[src/rtl/fetch_queue.sv]
// rtl/fetch_queue.sv - instruction fetch queue with replay-based backpressure
module fetch_queue #(
    parameter int ADDR_W  = 11,
    parameter int INSTR_W = 32,
    parameter int DEPTH   = 4
) (
    input  logic               clk,
    input  logic               reset,
    input  logic [ADDR_W-1:0]  pc_cnt,
    output logic               pc_branch_valid,
    output logic [ADDR_W-1:0]  pc_branch_address,
    output logic [ADDR_W-1:0]  imem_addr,
    input  logic [INSTR_W-1:0] imem_rdata,
    input  logic               ex_branch_valid,
    input  logic [ADDR_W-1:0]  ex_branch_address,
    input  logic               id_ready,
    output logic               id_valid,
    output logic [INSTR_W-1:0] id_instr,
    output logic [ADDR_W-1:0]  id_pc
);

    localparam int PTR_W = $clog2(DEPTH);
    localparam int CNT_W = PTR_W + 1;

    logic               req_valid;
    logic [ADDR_W-1:0]  req_pc;
    logic               squash;

    logic [ADDR_W-1:0]  pc_mem    [DEPTH];
    logic [INSTR_W-1:0] instr_mem [DEPTH];
    logic [PTR_W-1:0]   rd_ptr;
    logic [PTR_W-1:0]   wr_ptr;
    logic [CNT_W-1:0]   count;

    logic empty;
    logic full;
    logic rsp_live;
    logic pop;
    logic push;
    logic replay;

    assign imem_addr = pc_cnt;

    assign empty    = (count == '0);
    assign full     = (count == CNT_W'(DEPTH));
    assign rsp_live = req_valid & ~squash;
    assign pop      = ~empty & id_ready;

    // An execute branch overrides both push and replay; the response is wrong-path.
    assign push   = ~ex_branch_valid & rsp_live & (~full | pop);
    assign replay = ~ex_branch_valid & rsp_live & full & ~pop;

    assign pc_branch_valid   = ~reset & (ex_branch_valid | replay);
    assign pc_branch_address = ex_branch_valid ? ex_branch_address : req_pc;

    assign id_valid = ~empty;
    assign id_instr = empty ? '0 : instr_mem[rd_ptr];
    assign id_pc    = empty ? '0 : pc_mem[rd_ptr];

    always_ff @(posedge clk or posedge reset) begin
        if (reset) begin
            req_valid <= 1'b0;
            req_pc    <= '0;
            squash    <= 1'b0;
            rd_ptr    <= '0;
            wr_ptr    <= '0;
            count     <= '0;
        end else begin
            req_valid <= 1'b1;
            req_pc    <= pc_cnt;
            // Replay needs a live (unsquashed) response, so squash never lasts two cycles.
            squash    <= ex_branch_valid | replay;
            if (ex_branch_valid) begin
                rd_ptr <= '0;
                wr_ptr <= '0;
                count  <= '0;
            end else begin
                if (push) begin
                    wr_ptr <= wr_ptr + PTR_W'(1);
                end
                if (pop) begin
                    rd_ptr <= rd_ptr + PTR_W'(1);
                end
                if (push && !pop) begin
                    count <= count + CNT_W'(1);
                end else if (pop && !push) begin
                    count <= count - CNT_W'(1);
                end
            end
        end
    end

    // Storage needs no reset: outputs are masked whenever the queue is empty.
    always_ff @(posedge clk) begin
        if (push) begin
            pc_mem[wr_ptr]    <= req_pc;
            instr_mem[wr_ptr] <= imem_rdata;
        end
    end

endmodule

[config.mk]
export PLATFORM = ihp-sg13g2
export DESIGN_NAME = fetch_queue
export DESIGN_NICKNAME = d
export VERILOG_FILES = /design/src/rtl/fetch_queue.sv
export SDC_FILE = /design/constraint.sdc
export NUM_CORES = 1
export LEC_CHECK = 0
export ABC_AREA = 1
export BUFFER_PORTS_ARGS = -buffer_cell sg13g2_buf_2
export CORE_UTILIZATION = 58
export DETAILED_ROUTE_END_ITERATION = 7
export PLACE_DENSITY = 0.85
export SLEW_MARGIN = 20
export SYNTH_ARGS = -nofsm -noshare
export SYNTH_HDL_FRONTEND = slang
export SYNTH_SLANG_ARGS = --single-unit
[constraint.sdc]
create_clock -name clk -period 1.47 [get_ports clk]
set_input_delay 0.3675 -clock clk [delete_from_list [all_inputs] [get_ports clk]]
set_output_delay 0.3675 -clock clk [all_outputs]
set_load 0.05 [all_outputs]
[ihp-sg13g2_excerpts/config.mk]
# From ihp-sg13g2/config.mk (excerpt)
# The design's config.mk overrides what is set with ?=.
export DONT_USE_CELLS += \
sg13g2_lgcp_1 \
sg13g2_sighold \
sg13g2_slgcp_1 \
sg13g2_dfrbp_2
export IO_PLACER_V ?= Metal2
export IO_PLACER_H ?= Metal3
export MIN_ROUTING_LAYER    ?= Metal2
export MAX_ROUTING_LAYER    ?= Metal5
[ihp-sg13g2_excerpts/tech.lef]
# From ihp-sg13g2/lef/sg13g2_tech.lef (excerpt)
LAYER Metal2
  TYPE ROUTING ;
  DIRECTION VERTICAL ;
  PITCH 0.48 ;
  WIDTH 0.20 ;
END Metal2
LAYER Metal3
  TYPE ROUTING ;
  DIRECTION HORIZONTAL ;
  PITCH 0.42 ;
  WIDTH 0.20 ;
END Metal3
LAYER Metal4
  TYPE ROUTING ;
  DIRECTION VERTICAL ;
  PITCH 0.48 ;
  WIDTH 0.20 ;
END Metal4
LAYER Metal5
  TYPE ROUTING ;
  DIRECTION HORIZONTAL ;
  PITCH 0.42 ;
  WIDTH 0.20 ;
END Metal5
# From ihp-sg13g2/lef/sg13g2_stdcell.lef (excerpt)
SITE CoreSite
  CLASS CORE ;
  SIZE 0.48 BY 3.78 ;
END CoreSite
[ihp-sg13g2_excerpts/setRC.tcl]
# From ihp-sg13g2/setRC.tcl (excerpt)
# kohm/um and pF/um, for estimates until the routed wires are extracted.
set_layer_rc -layer Metal2 -resistance 2.53519E-03 -capacitance 1.69121E-04
set_layer_rc -layer Metal3 -resistance 1.54329E-03 -capacitance 1.82832E-04
set_layer_rc -layer Metal4 -resistance 6.31424E-04 -capacitance 1.66454E-04
set_layer_rc -layer Metal5 -resistance 6.84051E-04 -capacitance 8.57431E-05
set_wire_rc -signal -resistance 2.07259E-03 -capacitance 1.73072E-04
set_wire_rc -clock -resistance 2.48603E-03 -capacitance 1.44812E-04
[ihp-sg13g2_excerpts/cells.lib]
/* Parts of the Liberty data used for synthesis and timing (excerpt, values as in the source).
   Cells: for some kinds of gate, the type with the most total area after synthesis of the first
   run. It also covers part of the worst setup path after synthesis of the first run. Some of that
   path's arcs have their delay table, in full. Other cells, attributes and tables are omitted. */
/* ihp-sg13g2/lib/sg13g2_stdcell_typ_1p20V_25C.lib */
library (sg13g2_stdcell_typ_1p20V_25C) {
  delay_model : table_lookup;
  capacitive_load_unit (1,pf);
  leakage_power_unit : "1pW";
  time_unit : "1ns";
  voltage_unit : "1V";
  nom_temperature : 25;
  nom_voltage : 1.2;
  operating_conditions (sg13g2_stdcell_typ_1p20V_25C) {
    process : 1;
    temperature : 25;
    voltage : 1.2;
  }
  lu_table_template (TIMING_DELAY_7x7ds1) {
    variable_1 : input_net_transition;
    variable_2 : total_output_net_capacitance;
  }
  cell (sg13g2_buf_1) {
    area : 7.2576;
    pin (X) {
      direction : "output";
      function : "A";
      max_capacitance : 0.3;
      timing () {
        related_pin : "A";
        timing_sense : positive_unate;
        timing_type : combinational;
        cell_fall (TIMING_DELAY_7x7ds1) {
          index_1 ("0.0186, 0.0966, 0.174, 0.3294, 0.6408, 1.263, 2.5074");
          index_2 ("0.001, 0.0234, 0.039, 0.0648, 0.108, 0.18, 0.3");
          values ( \
            "0.0526983, 0.107891, 0.142774, 0.200168, 0.296146, 0.455843, 0.722237", \
            "0.0854813, 0.142136, 0.177085, 0.234525, 0.330515, 0.491617, 0.756459", \
            "0.105421, 0.163464, 0.198522, 0.256115, 0.352066, 0.511884, 0.778005", \
            "0.132725, 0.194589, 0.229552, 0.287209, 0.383192, 0.54323, 0.809102", \
            "0.16867, 0.237272, 0.27227, 0.32979, 0.425438, 0.585066, 0.851331", \
            "0.212305, 0.292907, 0.329177, 0.387075, 0.482603, 0.641712, 0.908017", \
            "0.262584, 0.362418, 0.402889, 0.463657, 0.559591, 0.719389, 0.985341" \
          );
        }
      }
    }
    pin (A) {
      direction : "input";
      capacitance : 0.00226339;
    }
  }
  cell (sg13g2_buf_8) {
    area : 23.5872;
    pin (X) {
      direction : "output";
      function : "A";
      max_capacitance : 2.4;
      timing () {
        related_pin : "A";
        timing_sense : positive_unate;
        timing_type : combinational;
        cell_fall (TIMING_DELAY_7x7ds1) {
          index_1 ("0.0186, 0.0966, 0.174, 0.3294, 0.6408, 1.263, 2.5074");
          index_2 ("0.001, 0.1872, 0.312, 0.5184, 0.864, 1.44, 2.4");
          values ( \
            "0.0630408, 0.128584, 0.164302, 0.222447, 0.319423, 0.480942, 0.749679", \
            "0.100198, 0.166951, 0.202729, 0.260967, 0.357986, 0.519298, 0.787991", \
            "0.124937, 0.193854, 0.229647, 0.287936, 0.384826, 0.546217, 0.814808", \
            "0.160674, 0.234479, 0.270332, 0.328381, 0.425315, 0.58644, 0.855168", \
            "0.209615, 0.292884, 0.329405, 0.386781, 0.483137, 0.643491, 0.912004", \
            "0.270826, 0.368124, 0.405768, 0.465241, 0.5607, 0.720198, 0.98756", \
            "0.347584, 0.465706, 0.509064, 0.569767, 0.666411, 0.82741, 1.09411" \
          );
        }
      }
    }
    pin (A) {
      direction : "input";
      capacitance : 0.00856578;
    }
  }
  cell (sg13g2_dfrbpq_1) {
    area : 48.9888;
    cell_leakage_power : 510.516;
    pin (Q) {
      direction : "output";
      function : "IQ";
      max_capacitance : 0.3;
    }
    pin (CLK) {
      direction : "input";
      capacitance : 0.00276968;
    }
    pin (D) {
      direction : "input";
      capacitance : 0.00141962;
    }
    pin (RESET_B) {
      direction : "input";
      capacitance : 0.00508666;
    }
    ff (IQ,IQN) {
      clear : "RESET_B'";
      clocked_on : "CLK";
      next_state : "D";
    }
  }
  cell (sg13g2_nand2_1) {
    area : 7.2576;
    cell_leakage_power : 81.2456;
    pin (Y) {
      direction : "output";
      function : "!(A*B)";
      max_capacitance : 0.3;
    }
    pin (A) {
      direction : "input";
      capacitance : 0.00288593;
    }
    pin (B) {
      direction : "input";
      capacitance : 0.00297812;
    }
  }
  cell (sg13g2_o21ai_1) {
    area : 9.072;
    cell_leakage_power : 126.64;
    pin (Y) {
      direction : "output";
      function : "!((A1+A2)*B1)";
      max_capacitance : 0.3;
      timing () {
        related_pin : "A1";
        timing_sense : negative_unate;
        timing_type : combinational;
        cell_rise (TIMING_DELAY_7x7ds1) {
          index_1 ("0.0186, 0.0966, 0.174, 0.3294, 0.6408, 1.263, 2.5074");
          index_2 ("0.001, 0.0234, 0.039, 0.0648, 0.108, 0.18, 0.3");
          values ( \
            "0.0668415, 0.223627, 0.330984, 0.508018, 0.804765, 1.29807, 2.12143", \
            "0.0953483, 0.256032, 0.363672, 0.540956, 0.837477, 1.33134, 2.15476", \
            "0.113884, 0.283765, 0.391799, 0.569293, 0.86581, 1.36012, 2.18272", \
            "0.14018, 0.334521, 0.447091, 0.626565, 0.923634, 1.41808, 2.24234", \
            "0.177062, 0.419033, 0.545726, 0.737104, 1.04045, 1.5361, 2.35958", \
            "0.230108, 0.545586, 0.69841, 0.92049, 1.25197, 1.76604, 2.59242", \
            "0.311662, 0.729801, 0.929623, 1.20332, 1.59581, 2.17108, 3.04503" \
          );
        }
      }
    }
    pin (A1) {
      direction : "input";
      capacitance : 0.00337155;
    }
    pin (A2) {
      direction : "input";
      capacitance : 0.0033406;
    }
    pin (B1) {
      direction : "input";
      capacitance : 0.00320963;
    }
  }
}
# == Yosys cells after proc, flatten, opt, wreduce, memory -nomap -nowiden ==
# Memories as Yosys holds them, arrays and structs flattened.
# Cells that the tools add are included.
# W data, S select, Z words.
# totals
regBits,20
ram_bits,172
inputBits,58
out_inout_bits,67
elab_cells,48
n_memories,2
# classes
add_sub_neg,4
eq_ne,1
n_mux,12
bitwise,15
reduce_logical,8
# memory_table
name,words,word_bits,read_ports,rd_clocked_by_memory_dff,write_ports,line_no,text
instr_mem,4,32,1,0,1,30,logic [INSTR_W-1:0] instr_mem [DEPTH];
pc_mem,4,11,1,0,1,29,logic [ADDR_W-1:0] pc_mem [DEPTH];
# ops
op,count
$mux W32,1
$mux W11,2
$mux W3,3
$mux W2,4
$and A1 B1 Y1,7
$not A1 Y1,6
$add A2 B1 Y2 const B,2
$reduce_bool A2 Y1,2
$add A3 B1 Y3 const B,1
$eq A3 B3 Y1 const B,1
$logic_not A3 Y1,1
$reduce_bool A3 Y1,1
$sub A3 B1 Y3 const B,1
$logic_and A1 B1 Y1,2
$logic_not A1 Y1,2
$mux W1,2
$or A1 B1 Y1,2

# == Depth between registers and ports, before layout ==
# Gate-level depths: netlist of the first run.
# depth
word_depth,10
depth_mapped,10
depth_no_buf,10

# == Least setup slack after synthesis of the first run ==
# No wires, ideal clock.
# synth_timing
kind,input to output
start,input port ex_branch_valid
end,output port pc_branch_address[3]
arrival_time_ps,1008
required_ps,1102
setup_slack_ps,94
path_stages,3
path_buffers,2
path_cell_list,buf_8 -> buf_1 -> o21ai_1
# synth_between
elab_chain_len,1
# synth_lines
element,line_no,text
"start, declared",14,"input logic ex_branch_valid,"
$mux W11,54,assign pc_branch_address = ex_branch_valid ? ex_branch_address : req_pc;
"end, declared",11,"output logic [ADDR_W-1:0] pc_branch_address,"
# Every way passes these cells.

# == Worst setup path in the final report of the first run ==
# layout_timing
start,register rd_ptr[0]
end,output port id_instr[2]
# layout_between
elab_chain_len,2
# layout_lines
element,line_no,text
"start, declared",31,logic [PTR_W-1:0] rd_ptr;
"start signal, assigned",82,rd_ptr <= rd_ptr + PTR_W'(1);
$mem_v2 Z4 W32,--,
$mux W32,57,assign id_instr = empty ? '0 : instr_mem[rd_ptr];
"end, declared",18,"output logic [INSTR_W-1:0] id_instr,"
# Every way passes these cells.

# == The excerpt's cells in the synthesized netlist of the first run ==
# synth_cell_usage
cell,count,total_area_um2
dfrbpq_1,192,9405.8
o21ai_1,230,2086.6
nand2_1,197,1429.7
buf_8,16,377.4
buf_1,41,297.6
types not in the excerpt (17),381,3550.8
all cells,1057,17147.9

# == Worst setup path after synthesis of the first run, arc by arc ==
# No wires, ideal clock.
# synth_launch
kind,input to output
input_arrival_ns,0.3675
# synth_arcs
cell,pins,edges,in_slew_ns,fanout,output_load_pF,cell_delay_ns,t_out_ns
buf_8,A to X,fall to fall,0.0000,10,0.0362,0.0665,0.4340
buf_1,A to X,fall to fall,0.0284,10,0.0321,0.1317,0.5657
o21ai_1,A1 to Y,fall to rise,0.1058,1,0.0500,0.4426,1.0083
# synth_capture
arrival_time_ns,1.0083
required_ns,1.1025
setup_slack_ns,0.0942

==> results of run 1 <==
==> power groups by stage <==
stage / combinational [mW] / sequential (mW) / clock [mW]
finish: 6.05 / 8.86 / 4.82
floorplan: 2.97 / 8.74 / 0
global placement: 4.12 / 8.84 / 0
detailed placement: 4.22 / 8.88 / 0
global route: 6.41 / 8.93 / 5.06
CTS: 5.85 / 8.84 / 4.83
==> worst max-delay path: stages (launching register included) <==
cell      delay, ns
dfrbpq_2       0.23
buf_8          0.12
buf_16         0.08
buf_16         0.07
buf_2          0.09
a21o_1         0.12
a21oi_2        0.09
buf_8          0.11
==> per-layer routing <==
layer	GRT usage, %	vias to the layer above
Metal3	15.9	275
Metal4	0.114	0
Metal5	0	-
Metal2	29.0	3788
Metal1	-	4229
==> final timing paths <==
check | startpoint | end | cells after the start
max | rd_ptr[0] | id_instr[2] | 7
max in group asynchronous | reset | rd_ptr[1] | 3
min reg2reg | req_pc[9] | pc_mem[3][9] | 2
max reg2reg | count[0] | count[2] | 10
min | pc_cnt[5] | req_pc[5] | 1
min in group asynchronous | reset | req_valid | 2
==> state kept, by name (all words and copies together) (netlist names) <==
name       cells
count          3
instr_mem    128
pc_mem        44
rd_ptr         2
req_pc        11
req_valid      1
squash         1
wr_ptr         2
==> layout make-up <==
class | instances | area (µm²)
inverter | 99 | 559
fill | 1088 | 6290
tie | 173 | 1260
timing repair buffer | 275 | 3890
sequential | 192 | 9410
clock buffer | 49 | 1500
multi-input combinational | 677 | 6230
==> per-stage QoR <==
step                setup WS, ns  std cells
floorplan                 0.0942       1229
global placement          0.0278       1400
detailed placement        0.0107       1400
CTS                       -0.183       1461
global route              -0.258       1465
finish                    -0.185       1465
==> cells in the final DEF (no fill, tap or decap), drive strengths merged <==
| cell | count |
|---|---|
| o21ai | 230 |
| a21oi | 46 |
| nand2b | 86 |
| tiehi | 173 |
| nor2 | 15 |
| nor3 | 8 |
| xnor2 | 1 |
| nand2 | 200 |
| inv | 99 |
| a21o | 43 |
| dfrbpq | 192 |
| nand3 | 48 |
| buf | 324 |
==> repair_timing <==
item / 4_1_cts / 5_1_grt
gates resized for setup: 211 / 20
endpoints found under the setup margin: 44 / 44
setup buffers: 13 / 5
pin swaps: 44 / 18
==> cell families after synthesis <==
family / count (synthesis) / synth area share, %
xor+xnor: 1 / 0.0846
flops: 192 / 54.9
compound gates: 319 / 17.8
other cells: 1 / 0.0423
simple gates: 357 / 17.0
buf+inv: 187 / 10.2
==> metrics.md, run 1 <==
| Metric | Value |
|---|---|
| Global Route Usage Sum | roughly 11% |
| CTS tree | built |
| Top_reg_cell synth | dfrbpq_1 |
| Synth area leader | dfrbpq_1 |
| Min Tclk post-route | around 1.7 ns |
| Top sig layer | Metal4 |
| Core Util, Final | 78.4% |
| Metal2 WL | 19.8 mm |
| Critical path peak fanout | 8 |
| RSZ-0062 raised after global routing | true |
| Routability cong. | 0.550 |
| DP HPWL | roughly 25 mm |
| Failing checks | fanout limit, setup timing |
| Syn_area_per_cell | 16.2 µm² |
| Max-cap violations | 0 |
| Vias in the first global route | between 8k and 9k |
| Sw frac | 26.2% |
| Root Driver | buf_8 |
| DR WL/cell | roughly 24 µm |
| Worst vdd ir | between 15,000 and 20,000 µV |
| Area grow syn2layout | 33.3% |
| Clock power frac | 24.4% |
| DP Area | 0.0197 mm² |
| Reg clk slew, reported paths | 0.03 ns |
| Pwr Density | roughly 860 mW/mm² |
| Fin worst setup slack | -0.185 ns |
| Pleak | roughly 620 nW |
| Status | finished, violations left |
| Register area share after synthesis | 54.9% |
| Power Internal | between 10 and 15 mW |
| Worst endpoint required time | 1.10 ns |
| TAP cells | 0 |
| DIE AREA | 0.0428 mm² |
| IO buf count | 124 |
| Top-count cell post-synth | o21ai_1 |
| Final setup vio count | 43 |
| CTS Hold Buffers Added | 0 |
| Commonest cells in the netlist | o21ai_1, nand2_1, dfrbpq_1 |
| Pins over their fanout limit | 1 |
| Gate power share | 30.7% |
| Relative max-transition margin | 89.8% |
| Critical path class | reg -> out |
| 1st-iter DRT viols | 624 |
| Initial antenna violation count | 0 |
| DRC Markers | 0 |
| Via count | approximately 8.3k |
| First-pass GRT wire length | 54.7 mm |
| Avg Vias per Cell | 5.66 |
| DR WL Metal3 | 14.3 mm |
| Initial core utilization | a little under 60% |
| Final net count | 1,525 |
| Slew Limit Fails | 0 |
| CTS max path bufs | 3 |
| Global route total overflow | 0 |
| Crit share post-route | 113% |
| Achievable Freq | approximately 600 MHz |
| Worst Max-Slew Pin Slew | 0.256 ns |
| Total power | between 15 and 20 mW |
| #FFs+latches synth | 192 |
| Crit path arrival time | 1.29 ns |
| Distinct cell type count after synthesis | 22 |
| TritonCTS Buffers | 49 |
| Startpoint Class | register |
| Clock H-tree levels | 5 |
| Post-synthesis instance total | 1,057 |
| Die Wd | 207 µm |
| Top cells by area, synth | dfrbpq_1, o21ai_1, nand2_1 |
| Final wirelength | 35.5 mm |
| Placement Rows | 45 |
| Synthesized area | 0.0171 mm² |
| Clk Latency, worst-skew pair | 0.37 ns |
| DRT antenna net count | 0 |
| Clk sinks | about 190 |
| Setup TNS | -6.21 ns |
| # IOs | between 100 and 150 |
| Worst hold path class | in -> reg |
| Metal4 WL post-DR | between 1 and 1.5 mm |
| Critical Path Sink Type | output port |
| Final hold vios | 0 |
| Antenna Cells | 0 |
| Finished Cell Area | 0.0229 mm² |
| Ratio of cells with drive above 1 in the final layout | 22.1% |
| Router iterations before antenna repair | 5 |
| Synth Warn # | 1 |
| Core area | 0.0291 mm² |
| P_sw | 5.16 mW |
| Layout Skew | ~0.0054 ns |
| Share of power burned in registers | between 40% and 50% |
| Hold Slack | 0.0877 ns |
| Synth top area share | around 55% |
| Die Height | approximately 210 µm |
| Largest net degree at the start of global routing | 17 |
| Reg2reg setup slack | 0.19 ns |
Note: power is estimated with default switching activity, not from simulation.
==> run 2: changes to the inputs <==
- SETUP_SLACK_MARGIN: default -> 0.2
==> run 2 against run 1 <==
  * The flow still finishes with violations (fanout limit, setup timing)
  * First-iteration DRC count rose by 17%
  * Sequential share of layout area fell by 4.7 points
  * Flip-flop and latch count did not move
  * Critical endpoint is now id_instr[26]
==> metrics.md, run 2 (synthesized netlist as in run 1, its figures left out) <==
| Metric | Value |
|---|---|
| DP Area | 0.0198 mm² (+0.53%) |
| Critical path buffers and inverters | 4 (-1) |
| Die Wd | 207 µm (unchanged) |
| Failing checks | fanout limit, setup timing |
| DRC Markers | 0 (unchanged) |
| Die Height | 207 µm (unchanged) |
| Worst Max-Slew Pin Slew | 0.283 ns (+0.0278 ns) |
| Clk sinks | 192 (unchanged) |
| Ratio of cells with drive above 1 in the final layout | 31.5% (+9.4 points) |
| Final hold vios | 0 (unchanged) |
| Most frequent CP cell | buf_8 |
| Global route total overflow | 0 (unchanged) |
| Avg Vias per Cell | 6.21 (+9.8%) |
| Max-cap violations | 0 (unchanged) |
| Critical Path Sink Type | output port |
| Critical path depth | 7 (unchanged) |
| Slew Limit Fails | 0 (unchanged) |
| Routability cong. | 0.560 (+1.8%) |
| Crit share post-route | 114% (+1.7 points) |
| Reg2reg setup slack | -0.10 ns (-0.29 ns) |
| Placement Rows | 45 (unchanged) |
| Final net count | 1,583 (+3.8%) |
| DR WL/cell | 30.4 µm (+26%) |
| CTS Hold Buffers Added | 0 (unchanged) |
| Reg clk slew, reported paths | 0.03 ns (about the same) |
| Metal4 WL post-DR | 4.19 mm (+180%) |
| Area grow syn2layout | 50.9% |
| Layout Skew | 0.0149 ns (+0.00951 ns) |
| Max FFs per register | 128 (unchanged) |
| # IOs | 125 (unchanged) |
| Clk Latency, worst-skew pair | 0.38 ns (about the same) |
| Root Driver | buf_8 |
| 1st-iter DRT viols | 729 (+17%) |
| Max stage delay cell, worst path | dfrbpq_2 |
| R2r startpoint | count[2] |
| Critical-path cell list | buf_8 -> buf_8 -> buf_8 -> o21ai_1 -> a21o_1 -> a21oi_2 -> buf_8 |
| Pins over their fanout limit | 1 (unchanged) |
| Total power | 20.5 mW (+4.0%) |
| Reg-to-Reg End | pc_mem[1][5] |
| Core area | 0.0291 mm² (unchanged) |
| DIE AREA | 0.0428 mm² (unchanged) |
| Global Route Usage Sum | 10.7% (-0.25 points) |
| Top reg by flops | instr_mem |
| Combined area of the multi-input logic cells | 0.00647 mm² (+3.8%) |
| Router iterations before antenna repair | 5 (unchanged) |
| Clock H-tree levels | 5 (unchanged) |
| RSZ-0062 raised after global routing | true |
| TAP cells | 0 (unchanged) |
| Initial core utilization | 58.8% (unchanged) |
| Hold Crit Depth | 1 (unchanged) |
| Critical path peak fanout | 8 (unchanged) |
| Worst hold path class | in -> reg |
| Hold Path Sink | req_pc[10] |
| DR WL Metal3 | 17.2 mm (+21%) |
| DRT antenna net count | 0 (unchanged) |
| Fin worst setup slack | -0.210 ns (-0.0252 ns) |
| FF+latch area | 0.00943 mm² (+0.21%) |
| Worst vdd ir | 13,500 µV (-21%) |
| Antenna Cells | 0 (unchanged) |
| Finished Cell Area | 0.0259 mm² (+13%) |
| Top delay family on crit path | buffers and inverters |
| Achievable Freq | 595 MHz (-1.5%) |
| IO buf count | 124 (unchanged) |
| Final wirelength | 46.3 mm (+30%) |
| Critical path class | reg -> out |
| Most common cell after layout, fill and taps aside | o21ai_1 |
| HP Start | pc_cnt[10] |
| FF-to-FF path depth | 15 (+5) |
| Delay of the slowest critical-path stage | 0.20 ns (-0.03 ns) |
| DP HPWL | 24.4 mm (-2.1%) |
| Largest net degree at the start of global routing | 17 (unchanged) |
| Initial antenna violation count | 0 (unchanged) |
| Commonest non-fill, non-tap cells in the layout | o21ai_1, dfrbpq_1, tiehi |
| CTS tree | built |
| Crit path arrival time | 1.31 ns (+0.02 ns) |
| Final setup vio count | 91 (+110%) |
| Via count | 9,461 (+14%) |
| Pwr Density | 793 mW/mm² (-8.1%) |
| Worst endpoint required time | 1.10 ns (about the same) |
| TritonCTS Buffers | 49 (unchanged) |
| CTS max path bufs | 3 (unchanged) |
| Startpoint Class | register |
| First-pass GRT wire length | 53.2 mm (-2.6%) |
| Min Tclk post-route | 1.68 ns (+0.0252 ns) |
| Vias in the first global route | 8,112 (-1.3%) |
| Regs by FF count | instr_mem (128), pc_mem (44), req_pc (11) |
| Pleak | 534 nW (-13%) |
| Status | finished, violations left |
| Relative max-transition margin | 88.7% (-1.1 points) |
| Metal2 WL | 24.9 mm (+26%) |
| Fillers | 752 (-31%) |
==> run 2: changes by cell type in the layout (fill, tap and decap cells not counted), sizes merged <==
cell | before | now
buf | 324 | 382
==> run 2: layout make-up <==
class                   count  area share [%]
flip-flops and latches    192            36.5
repair buffers            333            25.4
multi-input cells         677            25.0
clock buffers              49            5.81
tie cells                 173            4.85
inverters                  99            2.43
==> run 2: stage by stage <==
step	setup slack (ns)	TNS [ns]	cells	hold WS [ns]	utilization [%]
final	-0.210	-8.03	1523	0.0859	88.7
after global routing	-0.295	-15.62	1523	0.0528	88.7
after CTS	-0.188	-6.97	1463	0.0723	77.6
after detailed placement	-0.0152	-0.0152	1408	0.275	67.9
after global placement	0.0157	0	1408	0.270	67.9
after floorplan	0.196	0	1229	0.265	-
==> run 2: worst max-delay path by stage <==
stage          slack, ns             from              endpoint
6_report           -0.21        rd_ptr[0]          id_instr[26]
3_3_place_gp        0.02        rd_ptr[0]           id_instr[7]
5_1_grt            -0.29        rd_ptr[0]              id_pc[4]
3_5_place_dp       -0.02  ex_branch_valid      instr_mem[3][23]
4_1_cts            -0.19        rd_ptr[0]           id_instr[6]
2_1_floorplan       0.20  ex_branch_valid  pc_branch_address[3]
==> run 2: repair_timing <==
item	4_1_cts	5_1_grt
setup buffers	6	60
pin swaps	50	73
resized for setup	210	322
endpoints found under the setup margin	57	162
==> run 2: metal layers <==
layer | global-route usage [%] | part of all wire (%) | vias up
Metal4 | 0 | 9.0 | 2
Metal5 | 0 | 0.0086 | -
Metal1 | - | - | 4360
Metal2 | 28.0 | 54 | 4484
Metal3 | 15.9 | 37 | 615
==> run 2: power by group <==
part	internal [mW]	switching (mW)	total [mW]
combinational	3.20	3.51	6.71
sequential	8.48	0.434	8.92
clock	3.23	1.67	4.90
total	14.9	5.61	20.5
